<file path="config.mk">
export PLATFORM = asap7
export DESIGN_NAME = serial_subtractor_flat
export DESIGN_NICKNAME = d
export VERILOG_FILES = /design/src/rtl/serial_subtractor_if.sv /design/src/rtl/serial_subtractor.sv /design/src/flat_wrapper.sv
export SDC_FILE = /design/constraint.sdc
export NUM_CORES = 1
export LEC_CHECK = 0
export BUFFER_PORTS_ARGS = -buffer_cell BUFx2_ASAP7_75t_R
export CAP_MARGIN = 20
export CORE_UTILIZATION = 40
export CORNER = WC
export DETAILED_ROUTE_END_ITERATION = 8
export GPL_TIMING_DRIVEN = 1
export HOLD_SLACK_MARGIN = 2.0
export PLACE_DENSITY_LB_ADDON = 0.08
export SYNTH_ARGS = -nofsm -noshare
export SYNTH_HDL_FRONTEND = slang
export SYNTH_SLANG_ARGS = --single-unit
</file>
<file path="constraint.sdc">
# times in ps, capacitances in fF
create_clock -name clk -period 750 [get_ports clk]
set_input_delay 37.5 -clock clk [delete_from_list [all_inputs] [get_ports clk]]
set_output_delay 37.5 -clock clk [all_outputs]
set_load 3 [all_outputs]
</file>
<file path="src/rtl/serial_subtractor_if.sv">
// Operand/result bundle for the bit-serial subtractor.
// The overflow signal exists only when SERIAL_SUB_OVF_EN is defined.
interface serial_subtractor_if #(
  parameter int NUM_BITS = 8
);
  logic                start;
  logic [NUM_BITS-1:0] minuend;
  logic [NUM_BITS-1:0] subtrahend;
  logic                busy;
  logic                done;
  logic [NUM_BITS-1:0] difference;
  logic                borrow_out;
`ifdef SERIAL_SUB_OVF_EN
  logic                overflow;
`endif

  modport master (
    output start, minuend, subtrahend,
`ifdef SERIAL_SUB_OVF_EN
    input  overflow,
`endif
    input  busy, done, difference, borrow_out
  );

  modport slave (
    input  start, minuend, subtrahend,
`ifdef SERIAL_SUB_OVF_EN
    output overflow,
`endif
    output busy, done, difference, borrow_out
  );
endinterface

</file>
<file path="src/rtl/serial_subtractor.sv">
// Bit-serial NUM_BITS-wide subtractor, LSB first, one full-subtractor step per clock.
// Define SERIAL_SUB_OVF_EN to add a registered signed-overflow flag.
module serial_subtractor #(
  parameter int NUM_BITS = 8
) (
  input  logic                 clk,
  input  logic                 rst,
  serial_subtractor_if.slave   bus
);

  localparam int CNT_W = (NUM_BITS > 1) ? $clog2(NUM_BITS) : 1;

  typedef enum logic [1:0] {
    IDLE  = 2'd0,
    SHIFT = 2'd1,
    DONE  = 2'd2
  } state_t;

  state_t              state, state_next;
  logic [NUM_BITS-1:0] a_sr, b_sr, res_sr, res_next;
  logic                borrow;
  logic [CNT_W-1:0]    count;
  logic [NUM_BITS-1:0] diff_q;
  logic                borrow_q;
  logic                a_bit, b_bit, d_bit, borrow_next;
  logic                accept, last_bit;

  // Start is honoured only when no operation is in flight (IDLE or the DONE cycle).
  assign accept   = bus.start && ((state == IDLE) || (state == DONE));
  assign last_bit = (state == SHIFT) && (count == CNT_W'(NUM_BITS - 1));

  // Full-subtractor step on the current LSBs.
  assign a_bit       = a_sr[0];
  assign b_bit       = b_sr[0];
  assign d_bit       = a_bit ^ b_bit ^ borrow;
  assign borrow_next = (~a_bit & b_bit) | (~(a_bit ^ b_bit) & borrow);
  assign res_next    = (res_sr >> 1) | {d_bit, {(NUM_BITS-1){1'b0}}};

  // NOTE: sequential state uses non-blocking assignments so every flop samples
  // pre-edge values; blocking here would create order-dependent simulation races.
  always_ff @(posedge clk or posedge rst) begin
    if (rst) begin
      state <= IDLE;
    end else begin
      state <= state_next;
    end
  end

  // NOTE: state_next gets a default before the case so no path leaves it
  // unassigned, which would otherwise infer a latch.
  always_comb begin
    state_next = state;
    unique case (state)
      IDLE:    if (bus.start) state_next = SHIFT;
      SHIFT:   if (last_bit)  state_next = DONE;
      DONE:    state_next = bus.start ? SHIFT : IDLE;
      default: state_next = IDLE;
    endcase
  end

  // Operand shifters, borrow flop and bit counter.
  always_ff @(posedge clk or posedge rst) begin
    if (rst) begin
      a_sr   <= '0;
      b_sr   <= '0;
      res_sr <= '0;
      borrow <= 1'b0;
      count  <= '0;
    end else if (accept) begin
      a_sr   <= bus.minuend;
      b_sr   <= bus.subtrahend;
      res_sr <= '0;
      borrow <= 1'b0;
      count  <= '0;
    end else if (state == SHIFT) begin
      a_sr   <= a_sr >> 1;
      b_sr   <= b_sr >> 1;
      res_sr <= res_next;
      borrow <= borrow_next;
      count  <= count + 1'b1;
    end
  end

  // Visible result only moves on the final shift edge, so it stays stable for
  // the whole of the next operation.
  always_ff @(posedge clk or posedge rst) begin
    if (rst) begin
      diff_q   <= '0;
      borrow_q <= 1'b0;
    end else if (last_bit) begin
      diff_q   <= res_next;
      borrow_q <= borrow_next;
    end
  end

`ifdef SERIAL_SUB_OVF_EN
  logic ovf_q;

  // On the last step a_bit/b_bit are the operand MSBs and d_bit is the result MSB.
  always_ff @(posedge clk or posedge rst) begin
    if (rst) begin
      ovf_q <= 1'b0;
    end else if (last_bit) begin
      ovf_q <= (a_bit ^ b_bit) & (d_bit ^ a_bit);
    end
  end

  assign bus.overflow = ovf_q;
`endif

  assign bus.busy       = (state == SHIFT);
  assign bus.done       = (state == DONE);
  assign bus.difference = diff_q;
  assign bus.borrow_out = borrow_q;

endmodule

</file>
<file path="src/flat_wrapper.sv">
// flat-port wrapper written by rule: the top's interface ports become plain ports
module serial_subtractor_flat 
#(
  parameter int NUM_BITS = 8
)
  (clk, rst, bus_start, bus_minuend, bus_subtrahend, bus_busy, bus_done, bus_difference, bus_borrow_out);
  serial_subtractor_if #(.NUM_BITS(NUM_BITS)) bus_i ();
  input  logic clk;
  input  logic rst;
  input wire logic [$bits(bus_i.start)-1:0] bus_start;
  input wire logic [$bits(bus_i.minuend)-1:0] bus_minuend;
  input wire logic [$bits(bus_i.subtrahend)-1:0] bus_subtrahend;
  output wire logic [$bits(bus_i.busy)-1:0] bus_busy;
  output wire logic [$bits(bus_i.done)-1:0] bus_done;
  output wire logic [$bits(bus_i.difference)-1:0] bus_difference;
  output wire logic [$bits(bus_i.borrow_out)-1:0] bus_borrow_out;
  assign bus_i.start = bus_start;
  assign bus_i.minuend = bus_minuend;
  assign bus_i.subtrahend = bus_subtrahend;
  assign bus_busy = bus_i.busy;
  assign bus_done = bus_i.done;
  assign bus_difference = bus_i.difference;
  assign bus_borrow_out = bus_i.borrow_out;
  serial_subtractor #(.NUM_BITS(NUM_BITS)) u_core (.clk(clk), .rst(rst), .bus(bus_i));
endmodule
</file>
## Word-level counts from Yosys, hierarchy flattened

Index checks and enable logic that the tools add are counted.

- Register bits after elaboration: 39
- Output and inout bits: 11
- Word-level logic and storage cells: 42

- Add/sub/neg operators: 1
- Eq/ne operators: 5
- Multiplexer cells: 14
- Bitwise gates (word level): 8
- Reductions and logical operators: 6

Operator list:

| cell | count |
|---|---|
| two-way mux 8 bit | 6 |
| OR 7 x 8 -> 8 bit | 1 |
| two-way mux 3 bit | 2 |
| one-hot mux 2 bit (3 select lines) | 1 |
| two-way mux 2 bit | 2 |
| adder 3 x 1 -> 3 bit (second input constant) | 1 |
| equality test 3 bit (second input constant) | 1 |
| two-way mux 1 bit | 3 |
| bitwise AND 1 bit | 2 |
| equality test 2 x 1 -> 1 bit (second input constant) | 1 |
| equality test 2 bit (second input constant) | 1 |
| logical AND 1 bit | 2 |
| logical NOT 2 bit | 1 |
| != test 2 x 1 -> 1 bit (second input constant) | 1 |
| != test 2 bit (second input constant) | 1 |
| inverter 1 bit | 2 |
| AND reduction 2 bit | 1 |
| nonzero test 2 bit | 1 |
| bitwise XOR 1 bit | 2 |
| logical OR 1 bit | 1 |
| OR 1 bit | 1 |

## Longest topological paths before layout

Gate-level depths: netlist of run 1.

- Depth after elaboration: 6
- Depth in mapped cells: 6
- Gate-level depth less buffers: 5

## Least setup slack after synthesis of run 1

No wires, ideal clock.

- Path type: reg2reg
- Start point: reg u_core.state[1]
- End point: reg u_core.count[2]
- Library setup time: 34.9 ps
- Arrival: 301.9 ps
- Required time: 715.1 ps
- Path slack: 413.2 ps
- Stages on the path, launching flop included: 5
- Buffers on the path: 1
- Cell sequence: DFFASRHQNx1 INVx1 OA21x2 BUFx3 OA31x2

- Cells in the longest elaborated chain, start to end: 4
- Elaborated cells on any way between the ends: 7
- Classes of those cells: 2 x eq/ne; 1 x mux; 4 x reduce/logical

RTL lines:

| what | line | source |
|---|---|---|
| from (decl) | serial_subtractor.sv:19 | `state_t state, state_next;` |
| from (signal assigned) | serial_subtractor.sv:45 | `state <= state_next;` |
| equality test 2 bit or logical NOT 2 bit (tied branches) | serial_subtractor.sv:29 | `assign accept = bus.start && ((state == IDLE) \|\| (state == DONE));` |
| logical OR 1 bit | serial_subtractor.sv:29 |  |
| logical AND 1 bit | serial_subtractor.sv:29 |  |
| two-way mux 3 bit or nonzero test 2 bit (tied branches) | - |  |
| to (signal assigned) | serial_subtractor.sv:80 | `count <= count + 1'b1;` |
| to (decl) | serial_subtractor.sv:22 | `logic [CNT_W-1:0] count;` |

Parallel ways exist; a longest one is shown, timed or not.
A chain may end at the register's enable or synchronous reset.

## Final worst setup path of run 1

- Start point: reg u_core.state[0]
- End point: out bus_busy

- Cells in the longest elaborated chain, start to end: 1

RTL lines:

| what | line | source |
|---|---|---|
| equality test 2 x 1 -> 1 bit | serial_subtractor.sv:111 | `assign bus.busy = (state == SHIFT);` |
| to (decl) | flat_wrapper.sv:13 | `output wire logic [$bits(bus_i.busy)-1:0] bus_busy;` |

Every way passes these cells.

==> results of run 1 <==
critical path, stage by stage, from the launching register on:
cell	delay, ps
DFFASRHQNx1	90
BUFx2	88
INVx4	51
NAND2x2	74
INVx5	42
BUFx2	49
power breakdown:
| group | internal, uW | total, uW | switching [uW] |
|---|---|---|---|
| combinational | 42.4 | 98.3 | 55.8 |
| clock | 13.8 | 29.4 | 15.6 |
| sequential | 78.2 | 95.6 | 17.3 |
| total | 134 | 223 | 88.7 |
logic make-up after synthesis:
kind of cell | Yosys count | share of synthesized area [%]
other cells | 1 | 0.165
compound gates | 42 | 22.0
simple gates | 33 | 11.9
buf+inv | 47 | 10.9
fa+ha+maj | 1 | 0.769
flops | 38 | 54.3
registers in the layout (all words and copies together), names as in the netlist:
name                   cells
u_core.res_sr              7
u_core.a_sr                8
u_core.borrow              1
u_core.count               3
u_core.b_sr                8
u_core.bus.difference      8
u_core.state               2
u_core.bus.borrow_out      1
Yosys cell counts (2+ instances only):
| master | count |
|---|---|
| DFFASRHQNx1 | 38 |
| INVx1 | 30 |
| AND3x1 | 15 |
| AO221x1 | 14 |
| AND4x1 | 9 |
| AOI21x1 | 9 |
| BUFx2 | 9 |
| OAI22x1 | 8 |
| BUFx3 | 3 |
| OR3x1 | 3 |
| AND2x2 | 2 |
| AO21x1 | 2 |
| AO32x1 | 2 |
| OA31x2 | 2 |
per-layer routing:
layer | track usage, % | part of all wire [%]
M2 | 12.5 | 37
M3 | 12.4 | 51
M4 | 2.64 | 8.7
M5 | 1.69 | 2.6
M6 | 0 | 0
M7 | 0 | 0
path summary, 6_finish.rpt:
check | start | end | slack [ps]
setup / recovery | u_core.state[0] | bus_busy | 235
hold / removal | bus_subtrahend[7] | u_core.b_sr[7] | 11
setup reg to reg | u_core.state[1] | u_core.bus.difference[6] | 325
hold reg to reg | u_core.bus.difference[3] | u_core.bus.difference[3] | 82
max in group asynchronous | rst | u_core.count[1] | 678
min in group asynchronous | rst | u_core.bus.difference[4] | 12
layout make-up:
| type | instances | area, sq um | area share (%) |
|---|---|---|---|
| sequential | 38 | 14.4 | 43.9 |
| multi-input combinational | 76 | 9.20 | 28.1 |
| timing repair buffer | 47 | 3.43 | 10.4 |
| tap | 58 | 1.69 | 5.16 |
| tie | 38 | 1.66 | 5.07 |
| inverter | 33 | 1.57 | 4.80 |
| clock buffer | 7 | 0.744 | 2.27 |
| clock inverter | 1 | 0.0875 | 0.267 |
metrics by stage:
stage / total power (uW) / util, % / worst slack [ps] / cells / cell area (sq um)
floorplan: 186 / - / 413 / 199 / 28.2
detailed placement: 195 / 48.4 / 329 / 273 / 30.7
global route: 233 / 51.7 / 208 / 298 / 32.8
CTS: 225 / 51.2 / 229 / 294 / 32.5
global placement: 193 / 48.4 / 337 / 273 / 30.7
finish: 223 / 51.7 / 235 / 298 / 32.8
what timing repair did:
item,CTS,global route
setup buffers,0,0
endpoints found under the hold margin,13,4
hold buffers,13,4
==> impl_metrics.toml, run 1 <==
[status]
status = "finished clean"

[global_routing]
grt_first_pass_wirelength_um = 778
grt_max_degree = 39
grt_use_total_pct = 5.99
grt_pass1_vias = 1708
grt-ovfl-total = 0

[logic_synthesis]
synth-main-ff-cell = "DFFASRHQNx1"
ys_ff_latch = 38
synth_cells = 162
async_reset_ff_share_pct = 100
synth_top_area_cell = "DFFASRHQNx1"
synth.distinct_cells = 30
synthTopCellsByArea = "DFFASRHQNx1, AO221x1, AND3x1"
syn_area_sq_um = 26.5
synth_warnings = 1
syn_area_per_cell_sq_um = 0.164
synth_top_area_share_pct = 54.3
ys_seq_area_share_pct = 54.3

[cts]
clk_pin_slew_worst_paths_ps = 55
cts_resized = 0
cts_buffers = 5
clkSinkCount = 38
htreeDepth = 2
clock_latency_ps = 80
clock_path_buffers = 2
clockRootBuffer = "BUFx2"
cts_tree = "built"

[sta]
tns_ps = 0
skew_ps = 8.89
grt_setup_unrepaired = "false"
setup_viol = 0
whs_ps = 11.1
worst_pin_slew_ps = 249
relSlewSlack_pct = 22.1
fin_crit_ps = 516
hold_viol_final = 0
clock.fmax_ghz = 1.94
fin_crit_sh_pct = 68.7
drv_slew = 0

[critical_path]
worst_setup_path_start_kind = "register"
path_class = "register to primary output"
r2r_cells = 3
end_kind = "primary output"
crit_required_ps = 713
cp.arrival_ps = 478
worstPathMaxFanout = 25

[placement]
portBuffers = 29
place_congestion = 0.507
place_hpwl_um = 322

[route]
dr_total_vias = 1751
ant_nets = 0
route.m4.wl_um = 40
dr.first_iter.drc_count = 116
wl_m3_um = 236
wl_per_cell_um = 1.55
drt-m2-wl_um = 172
drt-total-wl_um = 462
dr.pass1.iters = 3
viasPerCell = 5.88
drc = 0

[floorplan]
num_rows = 29
die-area_sq_um = 103
initial_core_util_pct = 41.8
ios = 30
die_x_um = 10.1
die_h_um = 10.1
coreArea_sq_um = 63.4

[power]
max-vdd-ir-drop_mv = 1.64
power_leakage_uw = 0.255
p_per_area_nw_per_um2 = 6810

[final_layout]
n_antenna_cell = 0
finalNetCount = 259
final_cell_mix = "BUFx2, DFFASRHQNx1, TIEHIx1, INVx1, AND3x1"
layout-drive-gt1-share_pct = 27.9
syn_to_final_growth_pct = 23.6
n_fill_cell = 344
mostFrequentLayoutCell = "BUFx2"

[worst_hold_path]
worstHoldPathType = "input pin to register"
hold_depth = 3

[run]
cap_violations = 0
Power figures use the tool's default switching activity.
==> inputs of run 2 (changes only) <==
- clock period: 750 -> 450 ps (I/O delays scaled with it)
==> run 2 against run 1 <==
Compared with the run above: total power increased by 67%; worst hold slack got worse by 0.37 ps; die area is the same; setup slack worse by 200 ps; clock-buffer cell count rose by 1; sequential cell count unchanged; sequential power up 64%; wire length rose by 2.8%; combinational power grew 72%.
==> impl_metrics.toml, run 2 (synthesis gave the netlist of run 1 again) <==
[global_routing]
grt-ovfl-total = 0
grt_max_degree = 39
grt_use_total_pct = 6.10
grt_first_pass_wirelength_um = 785
grt_pass1_vias = 1763

[sta]
worst_slack_ps = 36.5
worst_pin_slew_ps = 251
hold_viol_final = 0
relSlewSlack_pct = 21.7
clock.fmax_ghz = 2.42
grt_setup_unrepaired = "false"
whs_ps = 10.8
fin_crit_ps = 413
skew_ps = 8.64
setup_viol = 0
fin_crit_sh_pct = 91.9
drv_slew = 0
tns_ps = 0

[cts]
cts_buffers = 5
htreeDepth = 2
clock_latency_ps = 78
clkSinkCount = 38
cts_tree = "built"
clk_pin_slew_worst_paths_ps = 53
cts_resized = 0
clockRootBuffer = "BUFx2"
clock_path_buffers = 2

[route]
dr_total_vias = 1823
dr.pass1.iters = 4
drc = 0
wl_per_cell_um = 1.57
ant_nets = 0
viasPerCell = 6.02
dr.first_iter.drc_count = 33
drt-total-wl_um = 475

[power]
p_per_area_nw_per_um2 = 11300
power_leakage_uw = 0.260
max-vdd-ir-drop_mv = 2.38

[floorplan]
die_x_um = 10.1
num_rows = 29
ios = 30
initial_core_util_pct = 41.8
coreArea_sq_um = 63.4
die-area_sq_um = 103
die_h_um = 10.1

[placement]
portBuffers = 29
place_hpwl_um = 336
place_ws_ps = 72.1
dp.cells = 275
place_congestion = 0.519
dpl-instance-area_sq_um = 30.9

[critical_path]
r2r_cells = 3
crit_required_ps = 428
worst_setup_path_start_kind = "register"
end_kind = "primary output"
rrSetupSlack_ps = 71
reg2reg_to = "u_core.count[2]"
path_class = "register to primary output"
cp.arrival_ps = 391
crit_path_start = "u_core.state[1]"
worstPathMaxFanout = 17
r2r-start = "u_core.state[1]"
crit_end = "bus_busy"

[final_layout]
syn_to_final_growth_pct = 24.9
stdcell_count = 303
mostFrequentLayoutCell = "BUFx2"
n_antenna_cell = 0
finalNetCount = 264
layout-drive-gt1-share_pct = 29.4
final_cell_mix = "BUFx2, DFFASRHQNx1, TIEHIx1, INVx1, AND3x1"
final_area_sq_um = 33.1

[worst_hold_path]
hold_depth = 2
worstHoldPathType = "input pin to register"

[run]
cap_violations = 0

[status]
status = "finished clean"
-- run 2: cell types whose count changed in the layout (fill, tap and decap cells not counted), sizes merged --
cell  before  now
BUF       54   60
INV       34   33
-- run 2: how the worst min path moves through the flow --
stage / start / end / slack [ps]
floorplan: bus_minuend[0] / u_core.a_sr[0] / 55
global placement: bus_minuend[7] / u_core.a_sr[7] / 63
detailed placement: bus_minuend[7] / u_core.a_sr[7] / 64
CTS: bus_start / u_core.count[0] / 8
global route: bus_start / u_core.a_sr[7] / 6
finish: bus_start / u_core.b_sr[7] / 11
-- run 2: final cells by class --
type,instances,area (sq um)
fillers,350,30.3
flip-flops and latches,38,14.4
multi-input cells,76,9.20
repair buffers,52,3.79
well taps,58,1.69
tie cells,38,1.66
inverters,33,1.57
clock buffers,8,0.816
-- run 2: worst max-delay path, cell delays in order (launching register included) --
cell and delay, ps:
DFFASRHQNx1 141, NAND2x2 81, INVx5 41, BUFx2 48
-- run 2: power breakdown --
part           total, uW  switching [uW]  internal, uW
Combinational        169            96.5          72.3
Clock               48.1            24.4          23.7
Sequential           157            26.3           130
-- run 2: what timing repair did --
item | 4_1_cts | 5_1_grt
hold buffers | 19 | 0
setup buffers | 1 | 0
setup endpoints to repair | 1 | 0
endpoints found under the hold margin | 36 | 0
-- run 2: metal layers --
metal | global-route usage [%] | wire length, um | vias up
M1 | - | - | 685
M2 | 12.0 | 173 | 1035
M3 | 13.1 | 248 | 85
M4 | 2.80 | 36 | 18
M5 | 1.82 | 15 | 0
M6 | 0 | 0 | 0
M7 | 0 | 0 | -
-- run 2: per-stage QoR --
stage          total power, uW  utilization (%)
6_report                   374             52.3
5_1_grt                    389             52.3
4_1_cts                    377             52.3
3_5_place_dp               327             48.7
3_3_place_gp               323             48.7
2_1_floorplan              309                -
==> inputs of run 3 (changes only) <==
- CTS_BUF_LIST: default -> BUFx16f_ASAP7_75t_R
==> run 3 against run 2 <==
Compared with the run above: sequential share of layout area is 0.48 points higher; via count is 4.6% lower; setup slack better by 9.5 ps; wire length is 4.0% lower; worst hold slack worse by 7.1 ps; sequential cell count stayed put; total power is 12% higher; sequential power hardly changed; clock-buffer cell count is 3 lower; die area stayed put; critical path type unchanged; register-to-register slack better by 4 ps; fmax is 2.3% higher.
==> impl_metrics.toml, run 3 (synthesis gave the netlist of run 1 again) <==
[sta]
worst_pin_slew_ps = 246
fin_crit_ps = 404
worst_slack_ps = 46.0
drv_slew = 0
clock.fmax_ghz = 2.48
grt_setup_unrepaired = "false"
fin_crit_sh_pct = 89.8
setup_viol = 0
tns_ps = 0
whs_ps = 3.66
skew_ps = 3.05
hold_viol_final = 0
relSlewSlack_pct = 23.1

[cts]
clk_pin_slew_worst_paths_ps = 15
clock_latency_ps = 55
clockRootBuffer = "BUFx16f"
htreeDepth = 2
clock_path_buffers = 2
hold_buffers = 0
cts_resized = 0
cts_setup_buffers = 0
cts_buffers = 5
cts_tree = "built"
clkSinkCount = 38

[global_routing]
gr-max-usage-layer = "M3"
grtUsagem3_pct = 12.3
grt_util_m2_pct = 12.0
grt_pass1_vias = 1695
grt_first_pass_wirelength_um = 759
grt.m4_usage_pct = 2.31
grt_max_degree = 39
grt-ovfl-total = 0
grt_use_total_pct = 5.92

[worst_hold_path]
min_from = "bus_minuend[7]"
worstHoldPathType = "input pin to register"
hold_depth = 2
min_to = "u_core.a_sr[7]"

[critical_path]
crit_path_start = "u_core.state[0]"
crit_chain = "INVx4 > NAND2x2 > INVx5 > BUFx2"
reg2reg_to = "u_core.a_sr[6]"
r2r_cells = 4
crit_buf_inv = 3
crit_required_ps = 428
worstPathMaxFanout = 17
rrSetupSlack_ps = 75
end_kind = "primary output"
critical-path-top-delay-family = "buffers and inverters"
path_class = "register to primary output"
slowest_delay_ps = 121
worst_setup_path_start_kind = "register"
cp.arrival_ps = 382
crit_slowest_cell = "DFFASRHQNx1"
r2r-start = "u_core.state[0]"

[power]
max-vdd-ir-drop_mv = 2.75
p_per_area_nw_per_um2 = 12700
power_leakage_uw = 0.267

[floorplan]
initial_core_util_pct = 41.8
coreArea_sq_um = 63.4
die_x_um = 10.1
die_h_um = 10.1
die-area_sq_um = 103
ios = 30
num_rows = 29

[route]
drt-total-wl_um = 456
dr_total_vias = 1740
viasPerCell = 6.11
drc = 0
ant_nets = 0
wl_per_cell_um = 1.60
dr.first_iter.drc_count = 33
dr.pass1.iters = 4

[placement]
portBuffers = 29
place_hpwl_um = 336
place_congestion = 0.519
place_ws_ps = 72.1
dp.cells = 275

[final_layout]
n_antenna_cell = 0
layout-drive-gt1-share_pct = 23.3
finalNetCount = 246
final_cell_mix = "DFFASRHQNx1, TIEHIx1, BUFx2, INVx1, AND3x1"
syn_to_final_growth_pct = 23.5
stdcell_count = 285

[run]
cap_violations = 0

[status]
status = "finished clean"
[run 3: worst max path at each step]
stage                            endpoint  slack (ps)  depth (start not counted)
after global routing             bus_busy          30                          4
after floorplan           u_core.count[2]         113                          4
after CTS                        bus_busy          12                          4
final                            bus_busy          46                          4
after detailed placement         bus_busy          72                          4
after global placement           bus_busy          78                          4
[run 3: through the flow]
stage / total power, uW / area (sq um) / util (%)
global route: 434 / 32.8 / 51.7
finish: 417 / 32.8 / 51.7
detailed placement: 327 / 30.9 / 48.7
CTS: 419 / 32.6 / 51.4
floorplan: 309 / 28.2 / -
global placement: 323 / 30.9 / 48.7
[run 3: final cells by class]
cell class / count / area (sq um)
fill: 351 / 30.6
timing repair buffer: 34 / 2.48
inverter: 33 / 1.57
clock buffer: 5 / 1.60
sequential: 38 / 14.4
tie: 38 / 1.66
multi-input combinational: 76 / 9.20
tap: 58 / 1.69
clock inverter: 3 / 0.160
[run 3: metal layers]
metal / vias to the layer above / wire length, um
M7: - / 0
M1: 649 / -
M3: 78 / 233
M2: 991 / 170
M4: 22 / 34
M5: 0 / 18
M6: 0 / 0
[run 3: where the power goes]
group / total (uW) / internal (uW) / switching, uW
combinational: 166 / 71.5 / 94.7
sequential: 159 / 132 / 27.5
clock: 91.4 / 61.0 / 30.4
